--- src/rtl/pipe_ctrl_pkg.sv ---
// Shared types and constants for the MiniMIPS32 pipeline sequencer:
// stall bus encoding, FSM states, default exception vector, stall priority.
package pipe_ctrl_pkg;

  localparam int unsigned STALL_W   = 6;
  localparam int unsigned PC_PERF_W = 32;
  localparam logic [31:0] PC_EXC_VECTOR = 32'hBFC0_0380;

  localparam logic STOP   = 1'b1;
  localparam logic NOSTOP = 1'b0;

  // [0]=PC, [1]=IF/ID, [2]=ID/EXE, [3]=EXE/MEM, [4]=MEM/WB, [5]=WB
  typedef logic [STALL_W-1:0] stall_bus_t;

  localparam stall_bus_t STALL_NONE = {6{NOSTOP}};
  localparam stall_bus_t STALL_MEM  = {NOSTOP, {5{STOP}}};
  localparam stall_bus_t STALL_DIV  = {{2{NOSTOP}}, {4{STOP}}};
  localparam stall_bus_t STALL_ID   = {{3{NOSTOP}}, {3{STOP}}};
  localparam stall_bus_t STALL_IF   = {{4{NOSTOP}}, {2{STOP}}};

  typedef enum logic [1:0] {
    PC_IDLE     = 2'd0,
    PC_DIV_BUSY = 2'd1,
    PC_EXC_WAIT = 2'd2,
    PC_FLUSH    = 2'd3
  } pc_state_t;

  // Highest-priority stall source wins; div_ready releases the divider stall in its own cycle.
  function automatic stall_bus_t stall_prio(
    input pc_state_t st,
    input logic      req_mem,
    input logic      req_id,
    input logic      req_if,
    input logic      exe_is_div,
    input logic      div_done,
    input logic      div_ready
  );
    stall_bus_t s;
    if (st == PC_FLUSH)
      s = STALL_NONE;
    else if (req_mem || st == PC_EXC_WAIT)
      s = STALL_MEM;
    else if ((st == PC_DIV_BUSY && !div_ready) ||
             (st == PC_IDLE && exe_is_div && !div_done))
      s = STALL_DIV;
    else if (req_id)
      s = STALL_ID;
    else if (req_if)
      s = STALL_IF;
    else
      s = STALL_NONE;
    return s;
  endfunction

endpackage

--- src/rtl/pipe_ctrl.sv ---
// Pipeline sequencer: stall merge, divider start/cancel handshake, exception flush/redirect.
// Optional stall-cycle counter enabled by defining PIPE_PERF_EN.
module pipe_ctrl
  import pipe_ctrl_pkg::*;
#(
  parameter logic [31:0] EXC_VECTOR = PC_EXC_VECTOR
`ifdef PIPE_PERF_EN
  ,
  parameter int unsigned PERF_W = PC_PERF_W
`endif
) (
  input  logic        cpu_clk_50M,
  input  logic        cpu_rst_n,
  input  logic        stallreq_id,
  input  logic        stallreq_if,
  input  logic        stallreq_mem,
  input  logic        exe_is_div,
  input  logic        div_ready,
  input  logic        exc_valid,
  input  logic        exc_is_eret,
  input  logic [31:0] cp0_epc,
  output logic [5:0]  stall,
  output logic        div_start,
  output logic        div_cancel,
  output logic        flush,
  output logic [31:0] flush_pc
`ifdef PIPE_PERF_EN
  ,
  output logic [PERF_W-1:0] perf_stall_cnt
`endif
);

  pc_state_t   state, state_next;
  logic        div_done, div_done_next;
  logic [31:0] exc_target, target_next;
  stall_bus_t  stall_c;
  logic        div_start_c, div_cancel_c;

  always_ff @(posedge cpu_clk_50M or negedge cpu_rst_n) begin
    if (!cpu_rst_n) begin
      state <= PC_IDLE;
    end else begin
      state <= state_next;
    end
  end

  always_comb begin
    state_next    = state;
    div_done_next = div_done;
    target_next   = exc_target;
    div_start_c   = 1'b0;
    div_cancel_c  = 1'b0;
    stall_c       = stall_prio(state, stallreq_mem, stallreq_id, stallreq_if,
                               exe_is_div, div_done, div_ready);

    // The completed DIV has left EXE once EXE/MEM is allowed to advance.
    if (stall_c[3] == NOSTOP) div_done_next = 1'b0;

    case (state)
      PC_IDLE: begin
        if (exc_valid) begin
          target_next = exc_is_eret ? cp0_epc : EXC_VECTOR;
          state_next  = stallreq_mem ? PC_EXC_WAIT : PC_FLUSH;
        end else if (exe_is_div && !div_done && !stallreq_mem) begin
          div_start_c = 1'b1;
          state_next  = PC_DIV_BUSY;
        end
      end
      PC_DIV_BUSY: begin
        if (exc_valid) begin
          target_next  = exc_is_eret ? cp0_epc : EXC_VECTOR;
          div_cancel_c = !div_ready;
          state_next   = stallreq_mem ? PC_EXC_WAIT : PC_FLUSH;
        end else if (div_ready) begin
          div_done_next = 1'b1;
          state_next    = PC_IDLE;
        end
      end
      PC_EXC_WAIT: begin
        if (!stallreq_mem) state_next = PC_FLUSH;
      end
      PC_FLUSH: begin
        div_done_next = 1'b0;
        state_next    = PC_IDLE;
      end
      default: state_next = PC_IDLE;
    endcase

    // Combinational outputs are held quiet while reset is asserted.
    stall      = cpu_rst_n ? stall_c : STALL_NONE;
    div_start  = cpu_rst_n & div_start_c;
    div_cancel = cpu_rst_n & div_cancel_c;
  end

  always_ff @(posedge cpu_clk_50M or negedge cpu_rst_n) begin
    if (!cpu_rst_n) begin
      div_done   <= 1'b0;
      exc_target <= 32'h0;
      flush      <= 1'b0;
      flush_pc   <= 32'h0;
    end else begin
      div_done   <= div_done_next;
      exc_target <= target_next;
      flush      <= (state_next == PC_FLUSH);
      flush_pc   <= (state_next == PC_FLUSH) ? target_next : 32'h0;
    end
  end

`ifdef PIPE_PERF_EN
  // Counts cycles in which the PC is held; wraps naturally.
  always_ff @(posedge cpu_clk_50M or negedge cpu_rst_n) begin
    if (!cpu_rst_n) begin
      perf_stall_cnt <= '0;
    end else if (stall[0] == STOP) begin
      perf_stall_cnt <= perf_stall_cnt + PERF_W'(1);
    end
  end
`endif

endmodule

--- config.mk ---
export PLATFORM = ihp-sg13g2
export DESIGN_NAME = pipe_ctrl
export DESIGN_NICKNAME = d
export VERILOG_FILES = /design/src/rtl/pipe_ctrl_pkg.sv /design/src/rtl/pipe_ctrl.sv
export SDC_FILE = /design/constraint.sdc
export NUM_CORES = 1
export LEC_CHECK = 0
export BUFFER_PORTS_ARGS = -buffer_cell sg13g2_buf_2
export CAP_MARGIN = 20
export CORE_UTILIZATION = 47
export DETAILED_ROUTE_END_ITERATION = 6
export PLACE_DENSITY_LB_ADDON = 0.25
export SETUP_SLACK_MARGIN = 0.1
export SYNTH_ARGS = -nofsm -noshare
export SYNTH_HDL_FRONTEND = slang
export SYNTH_SLANG_ARGS = --single-unit
export TNS_END_PERCENT = 10
--- constraint.sdc ---
create_clock -name cpu_clk_50M -period 0.8 [get_ports cpu_clk_50M]
set_input_delay 0.12 -clock cpu_clk_50M [delete_from_list [all_inputs] [get_ports cpu_clk_50M]]
set_output_delay 0.12 -clock cpu_clk_50M [all_outputs]
set_load 0.01 [all_outputs]
==> results.sh, run 1 <==
export IMPL_crit_start="state[1]"
export IMPL_synth_seq_cells=68
export IMPL_drv_fanout=1
export IMPL_grt_use_total_pct=6.81
export IMPL_hp_class="input port to flop"
export IMPL_synth_fp_nets=254
export IMPL_area_growth_pct=34.5
export IMPL_crit_end="stall[0]"
export IMPL_vias=1860
export IMPL_finalSetupViolCount=68
export IMPL_slowest_stage="dfrbpq_2"
export IMPL_worst_pin_slew_ns=0.222
export IMPL_hold_viol=0
export IMPL_synth_comb_area_leader="simple AND/OR/NAND/NOR gates"
export IMPL_grt_setup_unrepaired="yes"
export IMPL_layout_commonest_cell="buf_2"
export IMPL_clk_pin_slew_worst_paths_ns=0.03
export IMPL_grt_pass1_wl_um=14200
export IMPL_relSlewSlack_pct=91.2
export IMPL_grt_overflow=0
export IMPL_final_cell_mix="buf_2 (89), dfrbpq_1 (66), and2_1 (52)"
export IMPL_hp_start="cp0_epc[25]"
export IMPL_critical_path_max_stage_delay_ns=0.20
export IMPL_ys_warn_count=1
export IMPL_rrSetupSlack_ns=-0.16
export IMPL_ys_seq_area_share_pct=65.9
export IMPL_postLayoutSetupSlackWorst_ns=-0.330
export IMPL_initial_core_util_pct=48.0
export IMPL_dieWidth_um=139
export IMPL_first_iter_violations=106
export IMPL_outcome="finished with violations"
export IMPL_critPathLaunchType="flop"
export IMPL_portBuffers=80
export IMPL_path_cells="buf_8 -> o21ai_1 -> o21ai_1 -> buf_2 -> a21oi_2 -> buf_2"
export IMPL_drc_errors=0
export IMPL_vdd_drop_max_uv=14200
export IMPL_cp_num_buf_inv=3
export IMPL_synth_compound_area_share_pct=2.59
export IMPL_yosysUniqueCellTypes=22
export IMPL_drv_slew=0
export IMPL_drt_total_wl_um=8970
export IMPL_seqPwrFrac_pct=54.9
export IMPL_p_per_area_nw_per_um2=1720
export IMPL_rr_startpoint="state[1]"
export IMPL_antenna_found_initial=0
export IMPL_h_tree_depth=4
export IMPL_yosys_area_share_simple_pct=14.4
export IMPL_grt_max_degree=17
export IMPL_hpwl_um=6700
export IMPL_p_leak_uw=0.294
export IMPL_ant_nets=0
export IMPL_cts_root_buf="buf_4"
export IMPL_avgSynthCellArea_sq_um=23.7
export IMPL_swShare_pct=19.1
export IMPL_whs_path_depth=3
export IMPL_taps=0
export IMPL_crit_cells=6
export IMPL_die_area_sq_um=19200
export IMPL_first_global_vias=2118
export IMPL_clock_skew_ns=0.00232
export IMPL_placed_cell_area_sq_um=6140
export IMPL_fin_crit_ns=1.13
export IMPL_p_switching_uw=2240
export IMPL_critical_path_top_delay_family="buffers and inverters"
export IMPL_avgViaCountPerCell=5.22
export IMPL_fill_cells=505
export IMPL_layout_nets=384
export IMPL_worstPathRequired_ns=0.68
export IMPL_gp_congestion=0.518
export IMPL_clock_latency_ns=0.33
export IMPL_routedWlPerCell_um=25.2
export IMPL_die_h_um=139
export IMPL_drive_gt1_share_pct=39.6
export IMPL_r2r_end="flush_pc[4]"
export IMPL_cts_buffers=17
export IMPL_synthCells=213
export IMPL_synthMuxAreaShare_pct=12.0
export IMPL_dr_pass1_iters=4
export IMPL_stdcell_area_sq_um=6800
export IMPL_max_freq_mhz=885
export IMPL_syn_area_sq_um=5050
export IMPL_rows=27
export IMPL_cp_max_fo=3
export IMPL_crit_type="flop to output port"
export IMPL_core_sq_um=10500
export IMPL_synth_xor_area_share_pct=0
export IMPL_cts_path_max_buffers=2
export IMPL_clkPwrFrac_pct=21.8
export IMPL_reg2reg_depth=8
export IMPL_ioPinCount=82
export IMPL_violations="fanout limit, setup timing"
export IMPL_clock_sinks=68
export IMPL_diodes=0
export IMPL_cts_tree="built"
export IMPL_seq_area_sq_um=3330
export IMPL_maxCapViolations=0
export IMPL_arrival_ns=1.01
export IMPL_endpoint_kind="output port"
export IMPL_multi_input_area_sq_um=1490
export IMPL_cts_hold_buf=0
export IMPL_p_int_uw=9480
export IMPL_finalPower_uw=11700
export IMPL_power_frac_comb_pct=23.3
export IMPL_finalCritPeriodShare_pct=141
-- sequential cells by signal, indices dropped and copies added (netlist names) --
name        flops
div_done        1
exc_target     32
flush           1
flush_pc       32
state           2
-- logic make-up (layout without fill, tap and decap cells) --
logic type	Yosys count	after routing
and+or+nand+nor	80	80
DFF	68	68
muxes	33	33
buffers and inverters	18	161
AOI/OAI and AO/OA	13	13
other	1	1
-- metal layers --
layer / global-route usage (%) / up-vias / routed length (um)
Metal1: - / 1016 / -
Metal2: 17.4 / 821 / 4930
Metal3: 10.6 / 21 / 3930
Metal4: 0.122 / 2 / 110
Metal5: 0 / - / 0
-- synth_stat cells --
master | instances | area (sq um)
o21ai_1 | 4 | 36.3
inv_1 | 4 | 21.8
nor3_1 | 1 | 9.07
dfrbpq_1 | 68 | 3330
mux2_2 | 4 | 79.8
nor2_1 | 3 | 21.8
a21oi_2 | 1 | 14.5
nand2b_1 | 15 | 136
nor4_1 | 2 | 21.8
buf_2 | 3 | 27.2
mux2_1 | 29 | 526
tielo | 1 | 7.26
buf_1 | 3 | 21.8
buf_4 | 1 | 14.5
nor2b_1 | 3 | 27.2
and2_1 | 52 | 472
a21o_1 | 2 | 25.4
buf_8 | 7 | 165
nand2b_2 | 1 | 14.5
nand2_1 | 2 | 14.5
or2_2 | 1 | 10.9
a21oi_1 | 6 | 54.4
-- power groups by stage --
stage / registers, uW / logic (uW) / clock network, uW
finish: 6430 / 2730 / 2560
global route: 6510 / 2960 / 2770
CTS: 6450 / 2610 / 2600
detailed placement: 6470 / 2440 / 0
global placement: 6460 / 2380 / 0
floorplan: 6520 / 1420 / 0
-- worst min path at each step --
stage	endpoint	slack, ns
detailed placement	exc_target[19]	0.31
finish	exc_target[25]	0.06
global route	exc_target[28]	0.04
global placement	exc_target[19]	0.31
CTS	div_done	0.04
floorplan	div_done	0.22
-- layout make-up --
class	count	share of cell area [%]
Multi-Input combinational cell	126	21.9
Clock buffer	20	6.08
Timing Repair Buffer	125	21.6
Inverter	4	0.320
Tie cell	1	0.107
Clock inverter	12	0.961
Sequential cell	68	49.1
-- stage by stage --
stage	instances	setup slack [ns]	utilization (%)	hold WS [ns]	TNS [ns]
global placement	318	-0.105	58.3	0.309	-3.55
CTS	354	-0.349	63.6	0.0429	-5.62
finish	356	-0.330	64.5	0.0589	-7.69
floorplan	213	-0.0597	-	0.217	-0.945
global route	356	-0.412	64.5	0.0413	-11.35
detailed placement	318	-0.112	58.3	0.310	-3.74
-- worst register-to-register path: stages (launching register included) --
cell and delay [ns]:
dfrbpq_2 0.20, buf_8 0.08, buf_1 0.07, nand2b_1 0.07, buf_1 0.08, a21oi_2 0.07, buf_8 0.11, buf_8 0.09
and2_1 0.08
-- repair_timing --
action / 4_1_cts / 5_1_grt
endpoints found under the setup margin: 105 / 108
hold endpoints to repair: 0 / 0
pin swaps: 7 / 2
resized for setup: 9 / 7
setup buffers: 4 / 2
Note: power is estimated with default switching activity, not from simulation.
==> run 2, diff against run 1 <==
- CELL_PAD_IN_SITES_DETAIL_PLACEMENT: not set -> 2
- CELL_PAD_IN_SITES_GLOBAL_PLACEMENT: not set -> 2
- CORE_UTILIZATION: 47 -> 33
==> run 2 against run 1 <==
  * The flow still finishes with violations (fanout limit, setup timing)
  * Count of clock-buffer cells in the layout is the same
  * Critical path depth shrank 1
  * Final cell count grew 2.2%
  * Flip-flop and latch count is the same
  * Global-route usage shrank 0.87 points
  * Via count grew 3.0%
  * Power shrank 0.38%
  * Core utilization shrank 19 points
  * Sequential power is essentially flat
  * Clock skew is essentially flat
  * Register-to-register slack lost 0.12 ns
  * Hold slack lost 0.00055 ns
  * Critical path type unchanged
  * Critical endpoint is now stall[1]
  * Largest power group unchanged
==> results.sh, run 2 (synthesis results as in run 1) <==
export IMPL_dieWidth_um=159
export IMPL_grt_overflow=0
export IMPL_rrSetupSlack_ns=-0.28
export IMPL_die_h_um=159
export IMPL_cts_buffers=17
export IMPL_initial_core_util_pct=33.9
export IMPL_grt_setup_unrepaired="yes"
export IMPL_fin_util_pct=45.3
export IMPL_postLayoutSetupSlackWorst_ns=-0.416
export IMPL_finalSetupViolCount=72
export IMPL_swShare_pct=19.6
export IMPL_final_cell_mix="buf_2 (88), dfrbpq_1 (63), and2_1 (52)"
export IMPL_finalCritPeriodShare_pct=152
export IMPL_taps=0
export IMPL_ant_nets=0
export IMPL_area_growth_pct=33.8
export IMPL_core_sq_um=14900
export IMPL_dr_pass1_iters=3
export IMPL_gp_congestion=0.504
export IMPL_violations="fanout limit, setup timing"
export IMPL_relSlewSlack_pct=90.6
export IMPL_stdcell_area_sq_um=6760
export IMPL_clock_sinks=68
export IMPL_maxCapViolations=0
export IMPL_clk_pin_slew_worst_paths_ns=0.03
export IMPL_clkPwrFrac_pct=22.0
export IMPL_first_global_vias=2249
export IMPL_hpwl_um=7770
export IMPL_grt_pass1_wl_um=16500
export IMPL_drc_errors=0
export IMPL_layout_commonest_cell="buf_2"
export IMPL_die_area_sq_um=25200
export IMPL_fin_crit_ns=1.22
export IMPL_clock_latency_ns=0.33
export IMPL_portBuffers=80
export IMPL_vias=1915
export IMPL_h_tree_depth=4
export IMPL_routedWlPerCell_um=28.7
export IMPL_outcome="finished with violations"
export IMPL_worstPathRequired_ns=0.68
export IMPL_drv_slew=0
export IMPL_rows=32
export IMPL_first_iter_violations=50
export IMPL_drv_fanout=1
export IMPL_cp_max_fo=3
export IMPL_max_freq_mhz=823
export IMPL_drive_gt1_share_pct=39.0
export IMPL_p_switching_uw=2290
export IMPL_grt_max_degree=17
export IMPL_cts_tree="built"
export IMPL_clock_skew_ns=0.00255
export IMPL_power_frac_comb_pct=22.8
export IMPL_vdd_drop_max_uv=60100
export IMPL_p_int_uw=9380
export IMPL_layout_nets=392
export IMPL_hold_viol=0
export IMPL_grt_use_total_pct=5.94
export IMPL_reg_top3="exc_target: 32 flops, flush_pc: 32 flops, state: 2 flops"
export IMPL_antenna_found_initial=0
export IMPL_avgViaCountPerCell=5.26
export IMPL_crit_type="flop to output port"
export IMPL_seqPwrFrac_pct=55.2
export IMPL_critPathLaunchType="flop"
export IMPL_drt_total_wl_um=10500
export IMPL_hp_class="input port to flop"
export IMPL_p_per_area_nw_per_um2=1730
export IMPL_placed_cell_area_sq_um=6050
export IMPL_cts_path_max_buffers=2
export IMPL_diodes=0
export IMPL_worst_pin_slew_ns=0.235
export IMPL_arrival_ns=1.10
export IMPL_ioPinCount=82
export IMPL_cts_root_buf="buf_4"
export IMPL_p_leak_uw=0.554
export IMPL_endpoint_kind="output port"
[run 2: cell types whose count changed in the layout (fill, tap and decap cells not counted), sizes merged]
cell / change
buf: +8
[run 2: power by group through the flow]
| stage | Clock, uW | Sequential [uW] | Combinational, uW |
|---|---|---|---|
| global placement | 0 | 6480 | 2300 |
| floorplan | 0 | 6520 | 1420 |
| global route | 2800 | 6520 | 2930 |
| finish | 2570 | 6450 | 2660 |
| detailed placement | 0 | 6470 | 2390 |
| CTS | 2630 | 6450 | 2650 |
[run 2: final timing paths]
kind,from,endpoint,cells after the start
setup / recovery,state[1],stall[1],5
hold / removal,cp0_epc[28],exc_target[28],3
setup reg to reg,state[1],flush_pc[23],8
hold reg to reg,exc_target[16],exc_target[16],1
max in group asynchronous,cpu_rst_n,exc_target[8],3
min in group asynchronous,cpu_rst_n,flush_pc[4],2
[run 2: critical path, cell delays in order, from the launching register on]
cell	delay [ns]
dfrbpq_2	0.19
buf_1	0.07
or2_2	0.13
o21ai_1	0.17
a21oi_2	0.10
buf_2	0.10
[run 2: per-layer routing]
layer   GRT usage [%]  vias up  wire [um]
Metal3           9.65        0       4570
Metal4              0        0          0
Metal1              -     1034          -
Metal2           14.7      881       5880
Metal5              0        -          0
[run 2: layout make-up]
| cell class | count | area [sq um] |
|---|---|---|
| fill | 938 | 8160 |
| sequential | 68 | 3340 |
| multi-input combinational | 126 | 1500 |
| timing repair buffer | 133 | 1420 |
| clock buffer | 20 | 414 |
| clock inverter | 12 | 65.3 |
| inverter | 4 | 21.8 |
| tie | 1 | 7.26 |
[run 2: metrics by stage]
step	power [uW]	setup TNS (ns)	hold WS, ns	setup WS (ns)	cells
floorplan	7950	-0.945	0.217	-0.0597	213
global placement	8780	-4.72	0.308	-0.129	323
detailed placement	8860	-5.71	0.310	-0.151	323
CTS	11700	-8.85	0.0455	-0.417	363
global route	12300	-17.51	0.0417	-0.503	364
finish	11700	-13.34	0.0584	-0.416	364
[run 2: repair_timing]
action,4_1_cts,5_1_grt
setup endpoints to repair,107,108
gates resized for setup,18,6
gates cloned,0,0
hold buffers,0,0
hold endpoints to repair,0,0
pin swaps,4,0
setup buffers,8,1
